**config.mk**
```make
export PLATFORM = ihp-sg13g2
export DESIGN_NAME = orange_lut_eval_flat
export DESIGN_NICKNAME = d
export VERILOG_FILES = /design/src/rtl/orange_lut_eval_if.sv /design/src/rtl/orange_lut_eval.sv /design/src/flat_wrapper.sv
export SDC_FILE = /design/constraint.sdc
export NUM_CORES = 1
export LEC_CHECK = 0
export BUFFER_PORTS_ARGS = -buffer_cell sg13g2_buf_2
export CAP_MARGIN = 20
export CORE_ASPECT_RATIO = 1.4
export CORE_UTILIZATION = 55
export DETAILED_ROUTE_END_ITERATION = 7
export GPL_TIMING_DRIVEN = 0
export HOLD_SLACK_MARGIN = 0.05
export PLACE_DENSITY_LB_ADDON = 0.3
export RECOVER_POWER = 50
export SKIP_CTS_REPAIR_TIMING = 1
export SLEW_MARGIN = 20
export SYNTH_ARGS = -nofsm -noshare
export SYNTH_HDL_FRONTEND = slang
export SYNTH_SLANG_ARGS = --single-unit
```
**constraint.sdc**
```tcl
create_clock -name clk -period 1.5 [get_ports clk]
set_input_delay 0.075 -clock clk [delete_from_list [all_inputs] [get_ports clk]]
set_output_delay 0.075 -clock clk [all_outputs]
set_load 0.02 [all_outputs]
```
**src/rtl/orange_lut_eval_if.sv**
```systemverilog
// Stream bundle for orange_lut_eval: the serial truth-table load, the evaluation
// input and the registered result.
interface orange_lut_eval_if #(
    parameter int N_IN = 5
);
    logic            cfg_valid;
    logic            cfg_ready;
    logic            cfg_bit;
    logic            in_valid;
    logic            in_ready;
    logic [N_IN-1:0] in_vec;
    logic            out_valid;
    logic            out_ready;
    logic            y;

    modport master (
        output cfg_valid, cfg_bit, in_valid, in_vec, out_ready,
        input  cfg_ready, in_ready, out_valid, y
    );

    modport slave (
        input  cfg_valid, cfg_bit, in_valid, in_vec, out_ready,
        output cfg_ready, in_ready, out_valid, y
    );
endinterface

```
**src/rtl/orange_lut_eval.sv**
```systemverilog
// Programmable N_IN-input Boolean function: a serially loaded truth table,
// a one-deep registered evaluation stream and an on-set counting sweep.
//
// state | meaning
// IDLE  | evaluations accepted; waits for cfg_start / sweep_start
// LOAD  | shifting cfg_bit into the shadow table, minterm 0 first
// SWEEP | walking minterms 0..TT_W-1 and summing the active table
module orange_lut_eval #(
    parameter int                   N_IN       = 5,
    parameter logic [(1<<N_IN)-1:0] DEFAULT_TT = '0
) (
    input  logic             clk,
    input  logic             reset,
    input  logic             cfg_start,
    input  logic             sweep_start,
    output logic             sweep_busy,
    output logic             sweep_done,
    output logic [N_IN:0]    minterm_cnt,
    orange_lut_eval_if.slave bus
);
    localparam int TT_W = 1 << N_IN;
    localparam int CW   = N_IN + 1;

    typedef enum logic [1:0] {IDLE, LOAD, SWEEP} state_t;

    state_t          state, state_nxt;
    logic [N_IN-1:0] idx;
    logic [TT_W-1:0] shadow, shadow_wr, active;
    logic [CW-1:0]   acc, acc_sum;
    logic            cfg_fire, in_fire, idx_last;

    assign cfg_fire = bus.cfg_valid & bus.cfg_ready;
    assign in_fire  = bus.in_valid & bus.in_ready;
    assign idx_last = &idx;
    assign acc_sum  = acc + CW'(active[idx]);

    // The last bit goes straight into the active table together with the rest.
    always_comb begin
        shadow_wr      = shadow;
        shadow_wr[idx] = bus.cfg_bit;
    end

    always_comb begin
        state_nxt     = state;
        bus.cfg_ready = 1'b0;
        bus.in_ready  = 1'b0;
        sweep_busy    = 1'b0;
        unique case (state)
            IDLE: begin
                bus.in_ready = ~bus.out_valid | bus.out_ready;
                if (cfg_start)
                    state_nxt = LOAD;
                else if (sweep_start)
                    state_nxt = SWEEP;
            end
            LOAD: begin
                bus.cfg_ready = 1'b1;
                if (cfg_fire && idx_last)
                    state_nxt = IDLE;
            end
            SWEEP: begin
                sweep_busy = 1'b1;
                if (idx_last)
                    state_nxt = IDLE;
            end
            default: state_nxt = IDLE;
        endcase
    end

    always_ff @(posedge clk) begin
        if (reset)
            state <= IDLE;
        else
            state <= state_nxt;
    end

    always_ff @(posedge clk) begin
        if (reset) begin
            idx           <= '0;
            shadow        <= '0;
            active        <= DEFAULT_TT;
            acc           <= '0;
            minterm_cnt   <= '0;
            sweep_done    <= 1'b0;
            bus.out_valid <= 1'b0;
            bus.y         <= 1'b0;
        end else begin
            sweep_done <= 1'b0;

            if (state == LOAD && cfg_fire) begin
                shadow <= shadow_wr;
                if (idx_last) begin
                    active <= shadow_wr;
                    idx    <= '0;
                end else begin
                    idx <= idx + 1'b1;
                end
            end

            if (state == SWEEP) begin
                if (idx_last) begin
                    minterm_cnt <= acc_sum;
                    sweep_done  <= 1'b1;
                    acc         <= '0;
                    idx         <= '0;
                end else begin
                    acc <= acc_sum;
                    idx <= idx + 1'b1;
                end
            end

            if (in_fire) begin
                bus.out_valid <= 1'b1;
                bus.y         <= active[bus.in_vec];
            end else if (bus.out_ready) begin
                bus.out_valid <= 1'b0;
            end
        end
    end
endmodule

```
**src/flat_wrapper.sv**
```systemverilog
// flat-port wrapper written by rule: the top's interface ports become plain ports
module orange_lut_eval_flat 
#(
    parameter int                   N_IN       = 5,
    parameter logic [(1<<N_IN)-1:0] DEFAULT_TT = '0
)
  (clk, reset, cfg_start, sweep_start, sweep_busy, sweep_done, minterm_cnt, bus_cfg_valid, bus_cfg_bit, bus_in_valid, bus_in_vec, bus_out_ready, bus_cfg_ready, bus_in_ready, bus_out_valid, bus_y);
  orange_lut_eval_if #(.N_IN(N_IN)) bus_i ();
  input  logic clk;
  input  logic reset;
  input  logic cfg_start;
  input  logic sweep_start;
  output logic sweep_busy;
  output logic sweep_done;
  output logic [N_IN:0] minterm_cnt;
  input wire logic [$bits(bus_i.cfg_valid)-1:0] bus_cfg_valid;
  input wire logic [$bits(bus_i.cfg_bit)-1:0] bus_cfg_bit;
  input wire logic [$bits(bus_i.in_valid)-1:0] bus_in_valid;
  input wire logic [$bits(bus_i.in_vec)-1:0] bus_in_vec;
  input wire logic [$bits(bus_i.out_ready)-1:0] bus_out_ready;
  output wire logic [$bits(bus_i.cfg_ready)-1:0] bus_cfg_ready;
  output wire logic [$bits(bus_i.in_ready)-1:0] bus_in_ready;
  output wire logic [$bits(bus_i.out_valid)-1:0] bus_out_valid;
  output wire logic [$bits(bus_i.y)-1:0] bus_y;
  assign bus_i.cfg_valid = bus_cfg_valid;
  assign bus_i.cfg_bit = bus_cfg_bit;
  assign bus_i.in_valid = bus_in_valid;
  assign bus_i.in_vec = bus_in_vec;
  assign bus_i.out_ready = bus_out_ready;
  assign bus_cfg_ready = bus_i.cfg_ready;
  assign bus_in_ready = bus_i.in_ready;
  assign bus_out_valid = bus_i.out_valid;
  assign bus_y = bus_i.y;
  orange_lut_eval #(.N_IN(N_IN), .DEFAULT_TT(DEFAULT_TT)) u_core (.clk(clk), .reset(reset), .cfg_start(cfg_start), .sweep_start(sweep_start), .sweep_busy(sweep_busy), .sweep_done(sweep_done), .minterm_cnt(minterm_cnt), .bus(bus_i));
endmodule
```
==> results.cfg, run 1 <==
[drt]
postRouteWirelength_mm = 21.5
first_pass_iters = 4
drc = 0
dr_total_vias = 5153
detail-route-antenna-nets = 0
via_per_inst = 6.56
routedWlPerCell_um = 27.3
drt_iter0_drc = 363

[logic_synthesis]
synth_area_per_cell_um2 = 16.1
synth_ff_type = dfrbpq_1
yosys-top-cells-area = dfrbpq_1 43%, mux2_1 6.2%, nand3_1 6.2%
ys_top_cells_by_count = 85 x dfrbpq_1, 76 x nor2_1, 66 x nand3_1
synth.most_common_cell = dfrbpq_1
synth_top_area_share_pct = 43.1
synth_top_cell_by_area = dfrbpq_1
synth-seq-cells = 85
ys.warnings.count = 1
synth_cell_type_count = 36
synth_cells = 599
synth.yosys.seq_area_share_pct = 43.1
syn_area_mm2 = 0.00965

[hold_path]
hold_start = bus_cfg_bit
hp-class = in -> reg

[pwr]
power.total_mw = 5.76
ir_drop_uv = 5610
p_leak_nw = 411
powerDensity_mw_per_mm2 = 482

[sta]
rsz0062_at_grt = true
finalClockSkew_ns = 0.00707
finalSetupTns_ns = -3.91
hold_violations = 0
slew_headroom_pct = 87.0
period_needed_ns = 1.68
clock.fmax_mhz = 596
drv_fanout = 1
worstMarginPinSlew_ns = 0.325
maxSlewViolCount = 0
fin_ws_ns = -0.179
setup_violations = 39
timing.final.crit_share_pct = 112

[global_route]
grt.total_usage_pct = 10.3
grt_pass1_vias = 4786
grt_pass1_wl_mm = 32.3
antenna_found_initial = 0
gr-total-overflow = 0
grt_max_degree = 17

[floorplan]
io-pin-count = 25
die_h_um = 192
fp-row-count = 41
nWellTaps = 0
coreArea_mm2 = 0.0173
fp.dieW_um = 147
initial_core_util_pct = 55.9
die_area_mm2 = 0.0282

[clock_network]
numCtsBuffers = 17
path_clk_slew_ns = 0.03
htreeDepth = 4
cts_buffer_depth = 2
cts_sinks = 85
clkLatencyLatePin_ns = 0.30
tritoncts = built
cts_root_buffer = buf_8

[critical_path]
crit_chain = nor2b_2 > nand2_2 > buf_4 > buf_2 > or2_1 > buf_4 > nor2_2 > buf_1 > buf_8 > buf_2 > and3_1 > nor3_1
crit_start = u_core.state[0]$_SDFFE_PP0P_
worstReg2RegStart = u_core.state[0]$_SDFFE_PP0P_
cpPeakStageDelay_ns = 0.23
slowest_stage = dfrbpq_1
worstPathRequired_ns = 1.67
cp-end-kind = flip-flop
critPathKind = reg -> reg
cp_max_fo = 8
cp.arrival_ns = 1.85
startpoint_type = flip-flop

[outcome]
violations = fanout limit, setup timing
status = complete, but fails checks

[layout]
final_layout_size_suffix_gt1_share_pct = 12.7
multi_input_area_mm2 = 0.00465
regArea_mm2 = 0.00417
final_cells = 786
fin_nets = 790
insertedDiodeCount = 0
filler_cell_count = 819
syn2layout_area_growth_pct = 23.8

[placement]
port-buffer-count = 19
post-place-ws_ns = -0.707
dp_cells = 738
dp_hpwl_mm = 16.6
place_congestion = 0.525

[job]
cap_violations = 0
-- kinds of logic after synthesis --
group / after synthesis / synth area share (%)
DFF: 85 / 43.1
muxes: 44 / 10.5
other: 1 / 0.0752
and+or+nand+nor: 298 / 27.0
buffers and inverters: 68 / 8.68
xor gates and xnor gates: 4 / 0.602
AOI/OAI and AO/OA: 99 / 10.0
-- sequential cells by signal (all words and copies together), names as in the netlist --
signal	cells
u_core.acc	6
u_core.active	32
u_core.bus.out_valid	1
u_core.bus.y	1
u_core.idx	5
u_core.minterm_cnt	6
u_core.shadow	31
u_core.state	2
u_core.sweep_done	1
-- worst paths after layout --
path	to	slack (ns)	depth (start not counted)
setup / recovery	u_core.active[10]$_SDFFE_PP0P_	-0.18	12
hold / removal	u_core.shadow[3]$_SDFFE_PP0P_	0.13	4
setup reg to reg	u_core.active[10]$_SDFFE_PP0P_	-0.18	12
hold reg to reg	u_core.active[29]$_SDFFE_PP0P_	0.30	2
-- layout make-up --
cell class,count,share of cell area [%]
Clock inverter,11,0.501
Tie cell,85,5.16
Sequential cell,85,34.9
Buffer,59,6.57
Timing Repair Buffer,76,7.24
Multi-Input combinational cell,445,38.9
Inverter,8,0.456
Clock buffer,17,6.27
-- layer usage --
layer | up-vias | GRT usage [%] | share of wire (%) | routed length [um]
Metal5 | - | 0 | 0 | 0
Metal4 | 0 | 1.02 | 12 | 2540
Metal3 | 340 | 12.9 | 35 | 7610
Metal2 | 2378 | 29.6 | 53 | 11300
Metal1 | 2435 | - | - | -
-- cells in the final DEF, fill, tap and decap left out, types with 4 or more instances in the layout --
master         count
a21oi_1           48
and2_1            11
xnor2_1            4
mux4_1            11
nand4_1            7
buf_1             71
o21ai_1           35
nand3_1           66
nor2b_1           13
nand2_1           45
buf_4             10
mux2_1            33
buf_2             27
nor2_2             6
dlygate4sd3_1      6
nand2_2            7
a21oi_2            5
and3_1            13
inv_1             17
nor3_1            31
a21o_1             7
buf_8             15
nand2b_1          12
buf_16            23
nor2_1            75
dfrbpq_1          84
tiehi             85
-- worst max-delay path, delay by kind of cell (launching register included) --
| kind | cells | cell delay (ns) |
|---|---|---|
| flops | 1 | 0.23 |
| simple gates | 6 | 0.69 |
| buf+inv | 6 | 0.63 |
-- stage by stage --
stage,cell area [um^2],util [%],hold slack [ns]
detailed placement,10700,62.0,0.269
CTS,11500,66.7,-0.0426
global placement,10400,60.5,0.268
global route,11900,69.2,0.116
finish,11900,69.2,0.131
floorplan,10300,-,0.192
-- where the power goes --
part / switching [mW] / internal, mW / total, mW
clock: 0.741 / 1.62 / 2.36
sequential: 0.00771 / 3.09 / 3.10
combinational: 0.176 / 0.130 / 0.306
Note: power is estimated with default switching activity, not from simulation.
==> run 2, diff against run 1 <==
BUFFER_PORTS_ARGS = -buffer_cell sg13g2_buf_4   (was -buffer_cell sg13g2_buf_2)
==> run 2 against run 1 <==
Clock skew increased by 0.0038 ns; maximum frequency increased by 2.7%; the flow still finishes with violations (fanout limit, setup timing); setup slack improved by 0.044 ns; non-clock buffer count decreased by 2; die area unchanged; flip-flop and latch count unchanged; design area about the same; sequential power about the same.
==> results.cfg, run 2 (synthesis results as in run 1) <==
[outcome]
status = complete, but fails checks
violations = fanout limit, setup timing

[placement]
port-buffer-count = 19
dp_hpwl_mm = 16.6
dp_cells = 738
place_congestion = 0.508
placed_cell_area_mm2 = 0.0108

[clock_network]
path_clk_slew_ns = 0.03
tritoncts = built
cts_root_buffer = buf_8
cts_sinks = 85
htreeDepth = 4
numCtsBuffers = 17
cts_buffer_depth = 2
clkLatencyLatePin_ns = 0.30

[pwr]
p_leak_nw = 414
ir_drop_uv = 9700
powerDensity_mw_per_mm2 = 482
power.total_mw = 5.77

[drt]
routedWlPerCell_um = 27.5
first_pass_iters = 4
drt_iter0_drc = 420
postRouteWirelength_mm = 21.6
drc = 0
dr_total_vias = 5114
detail-route-antenna-nets = 0
via_per_inst = 6.52

[layout]
final_layout_size_suffix_gt1_share_pct = 12.5
insertedDiodeCount = 0
finalInstanceArea_mm2 = 0.0120
fin_nets = 788
syn2layout_area_growth_pct = 23.8
final_common_cell = tiehi
final_cells = 784
finish.utilization_pct = 69.3
largest_reg_flops = 32
top_regs = u_core.active: 32 flops, u_core.shadow: 31 flops
mostFrequentLayoutCells = 85 x tiehi, 83 x dfrbpq_1, 77 x nor2_1
max_flop_register = u_core.active

[critical_path]
cp_max_fo = 8
cp.arrival_ns = 1.80
cpPeakStageDelay_ns = 0.23
cp_num_buf_inv = 7
startpoint_type = flip-flop
worstPathRequired_ns = 1.67
cp-end-kind = flip-flop
crit_top_cell = buf_8
critPathKind = reg -> reg
critical-path-top-delay-family = buffers and inverters
crit_chain = buf_16 > buf_8 > buf_8 > mux4_1 > and3_1 > a221oi_1 > buf_4 > buf_16 > buf_8 > buf_8 > a21o_1 > nand3_1
slowest_stage = mux4_1

[sta]
fin_ws_ns = -0.134
hold_slack_ns = 0.144
drv_fanout = 1
worstMarginPinSlew_ns = 0.340
clock.fmax_mhz = 612
rsz0062_at_grt = true
slew_headroom_pct = 86.5
timing.final.crit_share_pct = 109
finalClockSkew_ns = 0.0109
hold_violations = 0
period_needed_ns = 1.63
maxSlewViolCount = 0
setup_violations = 39

[global_route]
grt_pass1_wl_mm = 32.7
grt_max_degree = 17
grt.total_usage_pct = 10.5
gr-total-overflow = 0
grt_pass1_vias = 4893
antenna_found_initial = 0

[floorplan]
io-pin-count = 25
fp.dieW_um = 147
die_h_um = 192
fp-row-count = 41
die_area_mm2 = 0.0282
coreArea_mm2 = 0.0173
initial_core_util_pct = 55.9
nWellTaps = 0

[hold_path]
hp-class = in -> reg

[job]
cap_violations = 0
[run 2: where the power goes]
part | total (mW) | internal (mW) | switching (mW)
Clock | 2.36 | 1.62 | 0.744
Sequential | 3.10 | 3.09 | 0.00764
Combinational | 0.306 | 0.128 | 0.178
[run 2: per-layer routing]
metal | up-vias | part of all wire (%) | routed length, um | GRT usage (%)
Metal3 | 335 | 35 | 7600 | 13.2
Metal2 | 2339 | 52 | 11200 | 29.1
Metal5 | - | 0.13 | 27 | 0
Metal1 | 2438 | - | - | -
Metal4 | 2 | 13 | 2710 | 1.83
[run 2: worst register-to-register path, stage by stage (launching register included)]
cell and delay, ns:
dfrbpq_2 0.20, buf_16 0.08, buf_8 0.07, buf_8 0.08, mux4_1 0.23, and3_1 0.10
a221oi_1 0.16, buf_4 0.18, buf_16 0.08, buf_8 0.07, buf_8 0.07, a21o_1 0.10
nand3_1 0.07
[run 2: final cells by class]
class / count / area (um^2)
plain buffers: 59 / 767
tie cells: 85 / 617
flip-flops and latches: 85 / 4170
multi-input cells: 445 / 4670
repair buffers: 74 / 867
inverters: 8 / 54.4
clock buffers: 17 / 749
clock inverters: 11 / 59.9
fillers: 793 / 5310
[run 2: per-stage QoR]
| stage | worst slack, ns | TNS [ns] |
|---|---|---|
| floorplan | 0.195 | 0 |
| global route | -0.213 | -6.94 |
| CTS | -0.728 | -14.95 |
| detailed placement | -0.711 | -13.74 |
| finish | -0.134 | -3.58 |
| global placement | -0.0322 | -0.0493 |
[run 2: worst paths after layout]
kind                                            startpoint                                  to  depth (start not counted)  slack, ns
worst min-delay path                           bus_cfg_bit       u_core.shadow[4]$_SDFFE_PP0P_                          4       0.14
worst max register to register  u_core.idx[1]$_SDFFE_PP0P_  u_core.minterm_cnt[1]$_SDFFE_PP0P_                         12      -0.13
worst max-delay path            u_core.idx[1]$_SDFFE_PP0P_  u_core.minterm_cnt[1]$_SDFFE_PP0P_                         12      -0.13
worst min register to register   u_core.bus.y$_SDFFE_PP0P_           u_core.bus.y$_SDFFE_PP0P_                          2       0.29
==> run 3, diff against run 2 <==
PLACE_DENSITY = 0.74   (was not set)
PLACE_DENSITY_LB_ADDON = not set   (was 0.3)
==> run 3 against run 2 <==
The run still ends with fanout limit, setup timing unresolved; die area stayed put; clock power hardly changed; via count is 1.4% lower; sequential power hardly changed; routed wire length is 0.95% higher; flip-flop and latch count stayed put; setup slack better by 0.028 ns; maximum frequency is 1.7% higher; first-iteration DRC count is 9.0% higher; core utilization is 0.12 points lower; power hardly changed; largest power group unchanged; highest routed layer unchanged.
==> results.cfg, run 3 (synthesis results as in run 1) <==
[outcome]
status = complete, but fails checks
violations = fanout limit, setup timing

[layout]
fin_nets = 790
mostFrequentLayoutCells = 85 x tiehi, 83 x dfrbpq_1, 77 x buf_1
insertedDiodeCount = 0
top_regs = u_core.active: 32 flops, u_core.shadow: 31 flops
final_common_cell = tiehi
max_flop_register = u_core.active
largest_reg_flops = 32
final_cells = 786
syn2layout_area_growth_pct = 23.6
finish.utilization_pct = 69.1
final_layout_size_suffix_gt1_share_pct = 12.1

[critical_path]
crit_chain = buf_16 > buf_1 > mux2_1 > nand4_1 > nand4_1 > a221oi_1 > buf_4 > buf_8 > buf_2 > a21o_1 > nand3_1
crit_start = u_core.idx[1]$_SDFFE_PP0P_
cp.arrival_ns = 1.78
worstPathRequired_ns = 1.67
slowest_stage = a221oi_1
r2r_cells = 11
ff2ff_setup_slack_ns = -0.11
cp.depth = 11
cp_num_buf_inv = 5
cpPeakStageDelay_ns = 0.24
rr_endpoint = u_core.minterm_cnt[5]$_SDFFE_PP0P_
critPathKind = reg -> reg
cp_max_fo = 8
crit_top_cell = nand4_1
cp-end-kind = flip-flop
critical-path-top-delay-family = buffers and inverters
crit_end = u_core.minterm_cnt[5]$_SDFFE_PP0P_
worstReg2RegStart = u_core.idx[1]$_SDFFE_PP0P_
startpoint_type = flip-flop

[clock_network]
clkLatencyLatePin_ns = 0.30
cts_sinks = 85
cts_buffer_depth = 2
tritoncts = built
path_clk_slew_ns = 0.03
htreeDepth = 4
cts_root_buffer = buf_8
numCtsBuffers = 17

[floorplan]
initial_core_util_pct = 55.9
die_h_um = 192
coreArea_mm2 = 0.0173
fp.dieW_um = 147
die_area_mm2 = 0.0282
io-pin-count = 25
fp-row-count = 41
nWellTaps = 0

[pwr]
p_clk_share_pct = 40.9
combPwrFrac_pct = 5.3
power.total_mw = 5.76
powerDensity_mw_per_mm2 = 483
seqPwrFrac_pct = 53.8
ir_drop_uv = 7450
power.switching_uw = 927
p_leak_nw = 411
p_int_mw = 4.84
switching_share_pct = 16.1

[placement]
place_congestion = 0.533
dp_hpwl_mm = 16.9
post-place-ws_ns = -0.483
port-buffer-count = 19
dp_cells = 738

[drt]
dr_total_vias = 5044
drc = 0
routedWlPerCell_um = 27.7
detail-route-antenna-nets = 0
via_per_inst = 6.42
drt_iter0_drc = 458
postRouteWirelength_mm = 21.8
first_pass_iters = 5

[sta]
finalClockSkew_ns = 0.0105
clock.fmax_mhz = 622
period_needed_ns = 1.61
drv_fanout = 1
fin_ws_ns = -0.107
worstMarginPinSlew_ns = 0.351
setup_violations = 26
rsz0062_at_grt = true
timing.final.crit_share_pct = 107
hold_violations = 0
hold_slack_ns = 0.108
maxSlewViolCount = 0
slew_headroom_pct = 86.0

[global_route]
grt_max_degree = 17
grt_pass1_vias = 4793
grt.total_usage_pct = 10.5
grt_pass1_wl_mm = 32.6
antenna_found_initial = 0
gr-total-overflow = 0

[job]
cap_violations = 0

[hold_path]
hp-class = in -> reg
[run 3: cell types whose count changed in the layout (fill, tap and decap cells not counted), moves of 2 or more]
cell / change
buf_1: +3
buf_2: +3
nor2_2: +2
nor3_1: +2
buf_8: +4
buf_4: -7
nor2_1: -2
nor3_2: -2
[run 3: routing by layer]
layer / GRT usage, % / wire [um] / part of all wire [%]
Metal4: 1.15 / 2730 / 13
Metal3: 13.1 / 7790 / 36
Metal5: 0 / 2 / 0.0092
Metal2: 30.2 / 11300 / 52
[run 3: worst register-to-register path, stage delays in order, from the launching register on]
cell	delay, ns
dfrbpq_2	0.20
buf_16	0.08
buf_1	0.08
mux2_1	0.17
nand4_1	0.05
nand4_1	0.12
a221oi_1	0.24
buf_4	0.17
buf_8	0.07
buf_2	0.11
a21o_1	0.13
nand3_1	0.06
[run 3: through the flow]
stage / instance area [um^2] / setup TNS, ns
2_1_floorplan: 10300 / 0
3_3_place_gp: 10500 / -0.0914
3_5_place_dp: 10800 / -11.96
4_1_cts: 11600 / -12.74
5_1_grt: 11900 / -3.78
6_report: 11900 / -1.22
[run 3: worst min path at each step]
stage / from / end / cells after the start
CTS: cfg_start / u_core.state[0]$_SDFFE_PP0P_ / 3
global placement: cfg_start / u_core.state[0]$_SDFFE_PP0P_ / 3
global route: bus_cfg_bit / u_core.shadow[3]$_SDFFE_PP0P_ / 4
finish: bus_cfg_bit / u_core.shadow[3]$_SDFFE_PP0P_ / 4
floorplan: sweep_start / u_core.state[1]$_SDFFE_PP0P_ / 2
detailed placement: cfg_start / u_core.state[0]$_SDFFE_PP0P_ / 3
[run 3: area by class of cell]
cell class,count,area [um^2]
buffer,59,753
clock buffer,17,749
clock inverter,11,59.9
fill,819,5330
inverter,8,54.4
multi-input combinational,445,4650
sequential,85,4170
tie,85,617
timing repair buffer,76,878
[run 3: power groups by stage]
stage	Clock [mW]	Sequential, mW	Combinational [mW]
after global routing	2.48	3.10	0.327
after CTS	2.39	3.10	0.288
after floorplan	0	3.13	0.196
final	2.36	3.10	0.305
after detailed placement	0	3.13	0.286
after global placement	0	3.13	0.268
